$ cat config.mk
export PLATFORM = ihp-sg13g2
export DESIGN_NAME = head_group_link
export DESIGN_NICKNAME = d
export VERILOG_FILES = /design/src/rtl/head_group_link_pkg.sv /design/src/rtl/head_finish_tracker.sv /design/src/rtl/head_group_link.sv
export SDC_FILE = /design/constraint.sdc
export NUM_CORES = 1
export LEC_CHECK = 0
export BUFFER_PORTS_ARGS = -buffer_cell sg13g2_buf_2
export CAP_MARGIN = 15
export CORE_UTILIZATION = 35
export CTS_CLUSTER_SIZE = 4
export DETAILED_ROUTE_END_ITERATION = 16
export SYNTH_ARGS = -nofsm -noshare
export SYNTH_HDL_FRONTEND = slang
export SYNTH_SLANG_ARGS = --single-unit
$ cat constraint.sdc
create_clock -name clk -period 2.92 [get_ports clk]
set_clock_uncertainty 0.15 [all_clocks]
set_input_delay 0.292 -clock clk [delete_from_list [all_inputs] [get_ports clk]]
set_output_delay 0.292 -clock clk [all_outputs]
set_load 0.02 [all_outputs]
$ cat src/rtl/head_group_link_pkg.sv
// Shared types for the head group vlink router and its finish tracker.
`ifndef HEAD_CORE_NUM
`define HEAD_CORE_NUM 4
`endif
`ifndef MAC_MULT_NUM
`define MAC_MULT_NUM 4
`endif
`ifndef IDATA_WIDTH
`define IDATA_WIDTH 8
`endif

package head_group_link_pkg;

  typedef enum logic [1:0] {
    PAIR_SWAP = 2'd0,
    RING      = 2'd1,
    BCAST     = 2'd2,
    OFF       = 2'd3
  } link_mode_e;

  typedef enum logic [1:0] {
    IDLE = 2'd0,
    RUN  = 2'd1,
    DONE = 2'd2
  } control_state_e;

  typedef struct packed {
    link_mode_e mode;
  } op_config_t;

  // Source head feeding destination head h under mode m in a group of n heads.
  function automatic int unsigned src_head(link_mode_e m, int unsigned h, int unsigned n);
    case (m)
      PAIR_SWAP: return h ^ 1;
      RING:      return (h + n - 1) % n;
      default:   return 0;
    endcase
  endfunction

endpackage

$ cat src/rtl/head_finish_tracker.sv
// Tracks per-head finish pulses for one operation; flags protocol errors and timeout.
module head_finish_tracker
  import head_group_link_pkg::*;
#(
  parameter int unsigned HEAD_NUM    = 4,
  parameter int unsigned TIMEOUT_CYC = 65535
) (
  input  logic                clk,
  input  logic                rst_n,
  input  logic                start,
  input  logic                mode_req,
  input  logic [HEAD_NUM-1:0] head_en,
  input  logic [HEAD_NUM-1:0] finish_in,
  output logic                idle,
  output logic                busy,
  output logic                all_finish,
  output logic                finish_err
);

  localparam int unsigned CNT_W = $clog2(TIMEOUT_CYC + 1);
  localparam logic [CNT_W-1:0] CNT_MAX = CNT_W'(TIMEOUT_CYC);

  control_state_e      state;
  logic [HEAD_NUM-1:0] pending;
  logic [HEAD_NUM-1:0] start_mask;
  logic [HEAD_NUM-1:0] pend_clr;
  logic [CNT_W-1:0]    cnt;
  logic [CNT_W-1:0]    cnt_inc;
  logic                err;

  always_comb begin
    start_mask = head_en & ~finish_in;
    pend_clr   = pending & ~finish_in;
    cnt_inc    = (cnt == CNT_MAX) ? cnt : cnt + 1'b1;
    err        = mode_req && (state != IDLE);
    case (state)
      IDLE:    if (!start && (|finish_in)) err = 1'b1;
      RUN:     if (start || (|(finish_in & ~pending))) err = 1'b1;
      DONE:    if (start || (|finish_in)) err = 1'b1;
      default: ;
    endcase
  end

  assign idle = (state == IDLE);

  always_ff @(posedge clk or negedge rst_n) begin
    if (!rst_n) begin
      state      <= IDLE;
      pending    <= '0;
      cnt        <= '0;
      busy       <= 1'b0;
      all_finish <= 1'b0;
      finish_err <= 1'b0;
    end else begin
      all_finish <= 1'b0;
      finish_err <= err;
      case (state)
        IDLE: begin
          if (start) begin
            cnt     <= '0;
            pending <= start_mask;
            if (start_mask == '0) begin
              state      <= DONE;
              all_finish <= 1'b1;
            end else begin
              state <= RUN;
              busy  <= 1'b1;
            end
          end
        end
        RUN: begin
          cnt     <= cnt_inc;
          pending <= pend_clr;
          // Completion on the final cycle wins over a coincident timeout.
          if (pend_clr == '0) begin
            state      <= DONE;
            busy       <= 1'b0;
            all_finish <= 1'b1;
          end else if (cnt_inc == CNT_MAX) begin
            state      <= IDLE;
            busy       <= 1'b0;
            pending    <= '0;
            finish_err <= 1'b1;
          end
        end
        default: begin
          state <= IDLE;
          busy  <= 1'b0;
        end
      endcase
    end
  end

endmodule

$ cat src/rtl/head_group_link.sv
// Registered vlink crossbar between the heads of a group plus the finish tracker.
`ifndef HEAD_CORE_NUM
`define HEAD_CORE_NUM 4
`endif
`ifndef MAC_MULT_NUM
`define MAC_MULT_NUM 4
`endif
`ifndef IDATA_WIDTH
`define IDATA_WIDTH 8
`endif

module head_group_link
  import head_group_link_pkg::*;
#(
  parameter int unsigned HEAD_NUM         = 4,
  parameter int unsigned LANE_NUM         = `HEAD_CORE_NUM,
  parameter int unsigned VLINK_DATA_WIDTH = (`MAC_MULT_NUM * `IDATA_WIDTH),
  parameter int unsigned TIMEOUT_CYC      = 65535
) (
  input  logic                                                 clk,
  input  logic                                                 rst_n,
  input  logic                                                 link_mode_vld,
  input  logic [1:0]                                           link_mode,
  input  logic [HEAD_NUM-1:0]                                  head_en,
  input  logic [HEAD_NUM-1:0][LANE_NUM-1:0][VLINK_DATA_WIDTH-1:0] vlink_src_array,
  input  logic [HEAD_NUM-1:0][LANE_NUM-1:0]                    vlink_src_vld_array,
  output logic [HEAD_NUM-1:0][LANE_NUM-1:0][VLINK_DATA_WIDTH-1:0] vlink_dst_array,
  output logic [HEAD_NUM-1:0][LANE_NUM-1:0]                    vlink_dst_vld_array,
  input  logic                                                 start,
  input  logic [HEAD_NUM-1:0]                                  finish_in,
  output logic                                                 all_finish,
  output logic                                                 finish_err,
  output logic                                                 busy
);

  localparam int unsigned HW = $clog2(HEAD_NUM);

  op_config_t                               cfg;
  logic                                     idle;
  logic [HEAD_NUM-1:0][HW-1:0]              src_sel;
  logic [HEAD_NUM-1:0]                      route_ok;
  logic [HEAD_NUM-1:0][LANE_NUM-1:0]        gated_vld;

  head_finish_tracker #(
    .HEAD_NUM    (HEAD_NUM),
    .TIMEOUT_CYC (TIMEOUT_CYC)
  ) u_tracker (
    .clk        (clk),
    .rst_n      (rst_n),
    .start      (start),
    .mode_req   (link_mode_vld),
    .head_en    (head_en),
    .finish_in  (finish_in),
    .idle       (idle),
    .busy       (busy),
    .all_finish (all_finish),
    .finish_err (finish_err)
  );

  always_comb begin
    src_sel   = '0;
    route_ok  = '0;
    gated_vld = '0;
    for (int unsigned h = 0; h < HEAD_NUM; h++) begin
      src_sel[h]   = HW'(src_head(cfg.mode, h, HEAD_NUM));
      // Broadcast never loops head 0 back onto itself.
      route_ok[h]  = (cfg.mode != OFF) && !((cfg.mode == BCAST) && (h == 0)) &&
                     head_en[src_sel[h]] && head_en[h];
      gated_vld[h] = {LANE_NUM{route_ok[h]}} & vlink_src_vld_array[src_sel[h]];
    end
  end

  always_ff @(posedge clk or negedge rst_n) begin
    if (!rst_n) begin
      cfg                 <= '{mode: OFF};
      vlink_dst_vld_array <= '0;
      vlink_dst_array     <= '0;
    end else begin
      if (link_mode_vld && idle) cfg.mode <= link_mode_e'(link_mode);
      vlink_dst_vld_array <= gated_vld;
      for (int unsigned h = 0; h < HEAD_NUM; h++) begin
        for (int unsigned l = 0; l < LANE_NUM; l++) begin
          if (gated_vld[h][l]) vlink_dst_array[h][l] <= vlink_src_array[src_sel[h]][l];
        end
      end
    end
  end

endmodule
# Word-level counts from Yosys, hierarchy flattened
# Cells that the tools add are included.
[word_totals]
regBits = 555
input_bits = 542
out_inout_bits = 531
wordCells = 127
[classes]
n_addsub = 1
n_lt_le_gt_ge = 3
eq_ne = 10
muxes = 49
n_bitwise = 9
reduce_logical = 28
[ops]
columns = ["op", "n"]
rows = [
  ["binary-select mux 128 bit (select 2 bit)", 3],
  ["two-way mux 128 bit", 3],
  ["== test 16 bit, second input constant", 2],
  ["two-way mux 16 bit", 2],
  ["one-hot mux 16 bit (2 select lines)", 1],
  ["bitwise AND 4 bit", 7],
  ["binary-select mux 4 bit (select 2 bit)", 3],
  ["two-way mux 4 bit", 6],
  ["adder 16 x 1 -> 16 bit, second input constant", 1],
  ["two-way mux 1 bit", 16],
  ["logical AND 1 bit", 12],
  ["one-hot mux 2 bit (2 select lines)", 3],
  ["two-way mux 2 bit", 5],
  ["less-than comparator 2 x 3 -> 1 bit, second input constant", 3],
  ["logical NOT 4 bit", 2],
  ["NOT 4 bit", 2],
  ["one-hot mux 4 bit (2 select lines)", 1],
  ["OR reduction 4 bit", 2],
  ["binary-select mux 1 bit (select 2 bit)", 3],
  ["!= test 2 bit, second input constant", 3],
  ["== test 2 x 1 -> 1 bit, second input constant", 2],
  ["== test 2 bit, second input constant", 2],
  ["logical NOT 2 bit", 2],
  ["one-hot mux 1 bit (2 select lines)", 2],
  ["8 further kinds", 12],
]

# Longest topological paths before layout
[logic_depth]
depth_word = 9
depth_mapped = 10
mapped_depth_nobuf = 5

# Modules after synthesis
# Synthesis repeated with hierarchy kept, for this count alone.
[hier_totals]
cells_unflattened = 2360
hier_area_um2 = 50398.4
[by_module_without_submodules]
columns = ["module", "instances", "cells_per_inst", "area_each_um2", "seq_area_each_um2"]
rows = [
  ["head_group_link", 1, 2179, 47707.8, 25964.1],
  ["head_finish_tracker", 1, 181, 2690.5, 1224.7],
]

# Worst setup path after synthesis
# Ideal clock, no wire load.
[synth_path]
kind = "register to register"
startpoint = "reg u_tracker.cnt[3]"
endpoint = "reg u_tracker.busy"
setup_time_ns = 0.122
t_arrival_ns = 1.051
t_required_ns = 2.648
path_slack_ns = 1.597
path_stages_with_launch = 9
path_buffers = 3
period_less_slack_ns = 1.323
path_cell_list = "dfrbpq_1 > buf_8 > and4_1 > buf_8 > nand3_1 > mux2_1 > and3_1 > buf_4 > o21ai_1"
[synth_between]
elab_chain_len = 5
elab_cells_between_ends = 6
classes_between = "add/sub (1); eq/ne (3); mux (1); reduce/logical (1)"
[synth_rtl]
columns = ["element", "line", "rtl"]
rows = [
  ["start, declared", "head_finish_tracker.sv:27", "logic [CNT_W-1:0] cnt;"],
  ["start signal, assigned", "head_finish_tracker.sv:72", "cnt <= cnt_inc;"],
  ["adder 16 x 1 -> 16 bit or == test 16 bit (tied branches)", "head_finish_tracker.sv:34", "cnt_inc = (cnt == CNT_MAX) ? cnt : cnt + 1'b1;"],
  ["two-way mux 16 bit (*)", "head_finish_tracker.sv:34", ""],
  ["== test 16 bit (*)", "head_finish_tracker.sv:79", "end else if (cnt_inc == CNT_MAX) begin"],
  ["!= test 3 x 1 -> 1 bit (no line) (*)", "-", ""],
  ["AND reduction 3 bit (no line) (*)", "-", ""],
  ["end signal, assigned", "head_finish_tracker.sv:77", "busy <= 1'b0;"],
  ["end signal, assigned", "head_finish_tracker.sv:81", "busy <= 1'b0;"],
  ["end signal, assigned", "head_finish_tracker.sv:88", "busy <= 1'b0;"],
  ["end, declared", "head_finish_tracker.sv:15", "output logic busy,"],
]
# Every way passes the cells marked *; elsewhere a longest branch is shown, timed or not.
# A chain may end at the register's enable or synchronous reset.

# Worst setup path in the final report
[layout_path]
startpoint = "reg cfg[1] in the netlist's numbering"
endpoint = "reg vlink_dst_array[321] in the netlist's numbering"
[layout_between]
elab_chain_len = 7
elab_cells_between_ends = 13
classes_between = "eq/ne (2); mux (7); bitwise (1); reduce/logical (3)"
[layout_rtl]
columns = ["element", "line", "rtl"]
rows = [
  ["start, declared", "head_group_link.sv:38", "op_config_t cfg;"],
  ["start signal, assigned", "head_group_link.sv:75", "cfg <= '{mode: OFF};"],
  ["== test 2 x 1 -> 1 bit or logical NOT 2 bit (tied branches)", "head_group_link_pkg.sv:33", "case (m)"],
  ["one-hot mux 2 bit (2 select lines)", "head_group_link_pkg.sv:33", ""],
  ["binary-select mux 1 bit (select 2 bit)", "head_group_link.sv:68", "head_en[src_sel[h]] && head_en[h];"],
  ["two-way mux 1 bit (not written as such)", "head_group_link.sv:68", ""],
  ["logical AND 1 bit", "head_group_link.sv:67", "route_ok[h] = (cfg.mode != OFF) && !((cfg.mode == BCAST) && (h == 0)) &&"],
  ["logical AND 1 bit", "head_group_link.sv:68", ""],
  ["bitwise AND 4 bit", "head_group_link.sv:69", "gated_vld[h] = {LANE_NUM{route_ok[h]}} & vlink_src_vld_array[src_sel[h]];"],
  ["end signal, assigned by index", "head_group_link.sv:83", "if (gated_vld[h][l]) vlink_dst_array[h][l] <= vlink_src_array[src_sel[h]][l];"],
  ["end, declared", "head_group_link.sv:27", "output logic [HEAD_NUM-1:0][LANE_NUM-1:0][VLINK_DATA_WIDTH-1:0] vlink_dst_array,"],
]
# Parallel ways exist; a longest one is shown, timed or not. The select of a mux whose other input is x is not followed.

==> impl_metrics.ini <==
[finish]
fin_nets = 4919
final_cell_area_um2 = 74200
antenna_cells = 0
register_area_um2 = 27200
drive_gt1_frac = 0.297
area_growth_pct = 52.8
multi_input_area_um2 = 18600
fillers = 7013

[placement]
place.gp.congestion = 0.649
place_area_um2 = 58600
hpwl_um = 133000
io_buffer_count = 1072

[worst_setup_path]
critical_path_class = reg2reg
critPathArrivalTime_ns = 2.41
crit_fanout = 8
reg2reg_depth = 11
path_cells = buf_1 > buf_2 > buf_1 > buf_1 > buf_1 > buf_1 > nor2b_1 > a21oi_1 > a21oi_1 > dlygate4sd3_1 > mux2_1
critPathLaunchType = register
slowest_stage = dlygate4sd3_1
critPathCaptureType = register
critPathMostFrequentCell = buf_1
crit_required_ns = 3.05
cp_slowest_stage_delay_ns = 0.39

[yosys]
muxShareOfSynthArea = 0.144
netlist_top_cells_area = dfrbpq_1 (56%), mux2_1 (14%), a21oi_1 (10%)
synthSimpleGateAreaFrac = 0.104
synth_comb_area_leader = multiplexers
syn_inst = 2547
synth_area_um2 = 48500
synth_top_area_frac = 0.560
synth-seq-cells = 555
synth_warnings = 1
synthDistinctLibCells = 28
avgSynthCellArea_um2 = 19.1
synth-compound-area-share = 0.136
yosys.area.top_type = dfrbpq_1
ys.flop_type = dfrbpq_1
yosys.area_share.xor_xnor = 0
syn_nets = 3089
synthTopCellsByCount = a21oi_1 (555), dfrbpq_1 (555), mux2_1 (386)
yosysSeqAreaShare = 0.560

[clock_tree]
cts_tree = built
cts-root-buf = buf_16
cts_inserted_buffers = 188
cts_sinks = 555
clk_latency_ns = 0.40
clk_pin_slew_ns = 0.02
postCtsSetupBuffers = 0
cts_max_path_buffers = 4
htreeDepth = 5

[routing]
wl_um = 171000
wl_metal2_um = 85500
wl_metal3_um = 76500
drtAntennaViolNets = 0
drt_iter0_drc = 1856
first_pass_iters = 5
viasPerCell = 6.15
num_vias = 27000
wire_per_inst_um = 38.9
post-route-drc-count = 0
metal4WireLength_um = 8520

[floorplan]
num_rows = 98
io_pins = 1073
die_area_um2 = 166000
die_h_um = 407
core_area_um2 = 138000
die_w_um = 407
n_tap_cell = 0
initial_core_util = 0.352

[sta]
hold_ws_ns = 0.0639
min_period_over_period = 0.783
tns_ns = 0
worst_pin_slew_ns = 0.546
rsz0062_at_grt = false
final_max_slew_viol_count = 0
min_period_ns = 2.29
max-slew-margin-rel = 0.782
setup_viol = 0
hold_violations = 0
fmax_mhz = 437
drv_fanout = 1

[global_route]
grt_pass1_vias = 27200
antenna_found_initial = 1
grt_max_degree = 17
grt_pass1_wl_um = 236000
gr-total-overflow = 0
gr-usage-all-layers = 0.128

[power_and_ir_drop]
peakVddDrop_mv = 21.3
power_density_nw_per_um2 = 569
p_leak_uw = 4.77

[run_status]
violations = max-fanout violations
outcome = finished with violations

[min_path]
whs_path_depth = 4
min_path_type = in2reg

[job]
maxCapViolCount = 0
## cell usage in the layout, fill, tap and decap left out
cell type,instances
buf_1,353
buf_4,3
nand2b_1,6
or4_1,1
a21oi_2,2
nand2b_2,4
inv_1,38
a22oi_1,2
and4_1,2
and2_1,1
dfrbpq_1,555
nor4_2,2
nor2b_1,138
nand4_1,6
nand2_2,1
a21oi_1,555
or2_1,3
mux2_1,386
nand3b_1,1
nand3_1,11
buf_16,199
nor2_1,284
nor3_1,9
nor4_1,4
nand2_1,157
dlygate4sd3_1,403
and3_1,3
buf_2,1092
o21ai_1,165
buf_8,1
## worst paths after layout
check | startpoint | endpoint | slack, ns
max in group asynchronous | rst_n | vlink_dst_array[273]$_DFFE_PN0P_ | 1.20
worst max-delay path | cfg[1]$_DFFE_PN1P_ | vlink_dst_array[321]$_DFFE_PN0P_ | 0.63
min in group asynchronous | rst_n | vlink_dst_array[109]$_DFFE_PN0P_ | 0.42
worst min-delay path | vlink_src_array[447] | vlink_dst_array[319]$_DFFE_PN0P_ | 0.06
worst min register to register | vlink_dst_array[385]$_DFFE_PN0P_ | vlink_dst_array[385]$_DFFE_PN0P_ | 0.13
worst max register to register | cfg[1]$_DFFE_PN1P_ | vlink_dst_array[321]$_DFFE_PN0P_ | 0.63
## routing by layer
layer | track usage | share of wire
Metal2 | 0.303 | 0.50
Metal3 | 0.209 | 0.45
Metal4 | 0.00886 | 0.050
Metal5 | 0.000164 | 0.00084
## worst max-delay path, delay by kind of cell, from the launching register on
family | cells | cell delay (ns)
buffers and inverters | 7 | 1.43
DFF | 1 | 0.19
AOI/OAI and AO/OA | 2 | 0.18
muxes | 1 | 0.11
and+or+nand+nor | 1 | 0.09
## timing repair
item,CTS,global route
resized for setup,0,0
hold buffers,401,2
endpoints found under the hold margin,498,4
## cells by family after synthesis
family | after synthesis
buffers and inverters | 249
DFF | 555
and+or+nand+nor | 633
muxes | 386
AOI/OAI and AO/OA | 724
## power breakdown
group / internal [uW] / switching [uW] / total (uW)
logic: 5140 / 7480 / 12600
clock network: 9870 / 3530 / 13400
registers: 14900 / 1310 / 16200
## registers in the layout, indices dropped and copies added (netlist names)
register / flops
cfg: 2
u_tracker.all_finish: 1
u_tracker.busy: 1
u_tracker.cnt: 16
u_tracker.finish_err: 1
u_tracker.pending: 4
u_tracker.state: 2
vlink_dst_array: 512
vlink_dst_vld_array: 16
## cell type report
type,instances,area share
inverter,37,0.00272
clock inverter,1,0.0000734
clock buffer,199,0.122
sequential,555,0.367
timing repair buffer,1852,0.258
multi-input combinational,1743,0.251
## through the flow
stage	instances	worst slack (ns)	util	total power [uW]
global route	4387	0.480	0.538	43700
global placement	3784	0.916	0.425	28000
finish	4387	0.634	0.538	42200
CTS	4385	0.657	0.538	42000
detailed placement	3784	0.876	0.425	28100
floorplan	2547	1.60	-	22900
No activity file was read; power rests on OpenSTA's default activity.
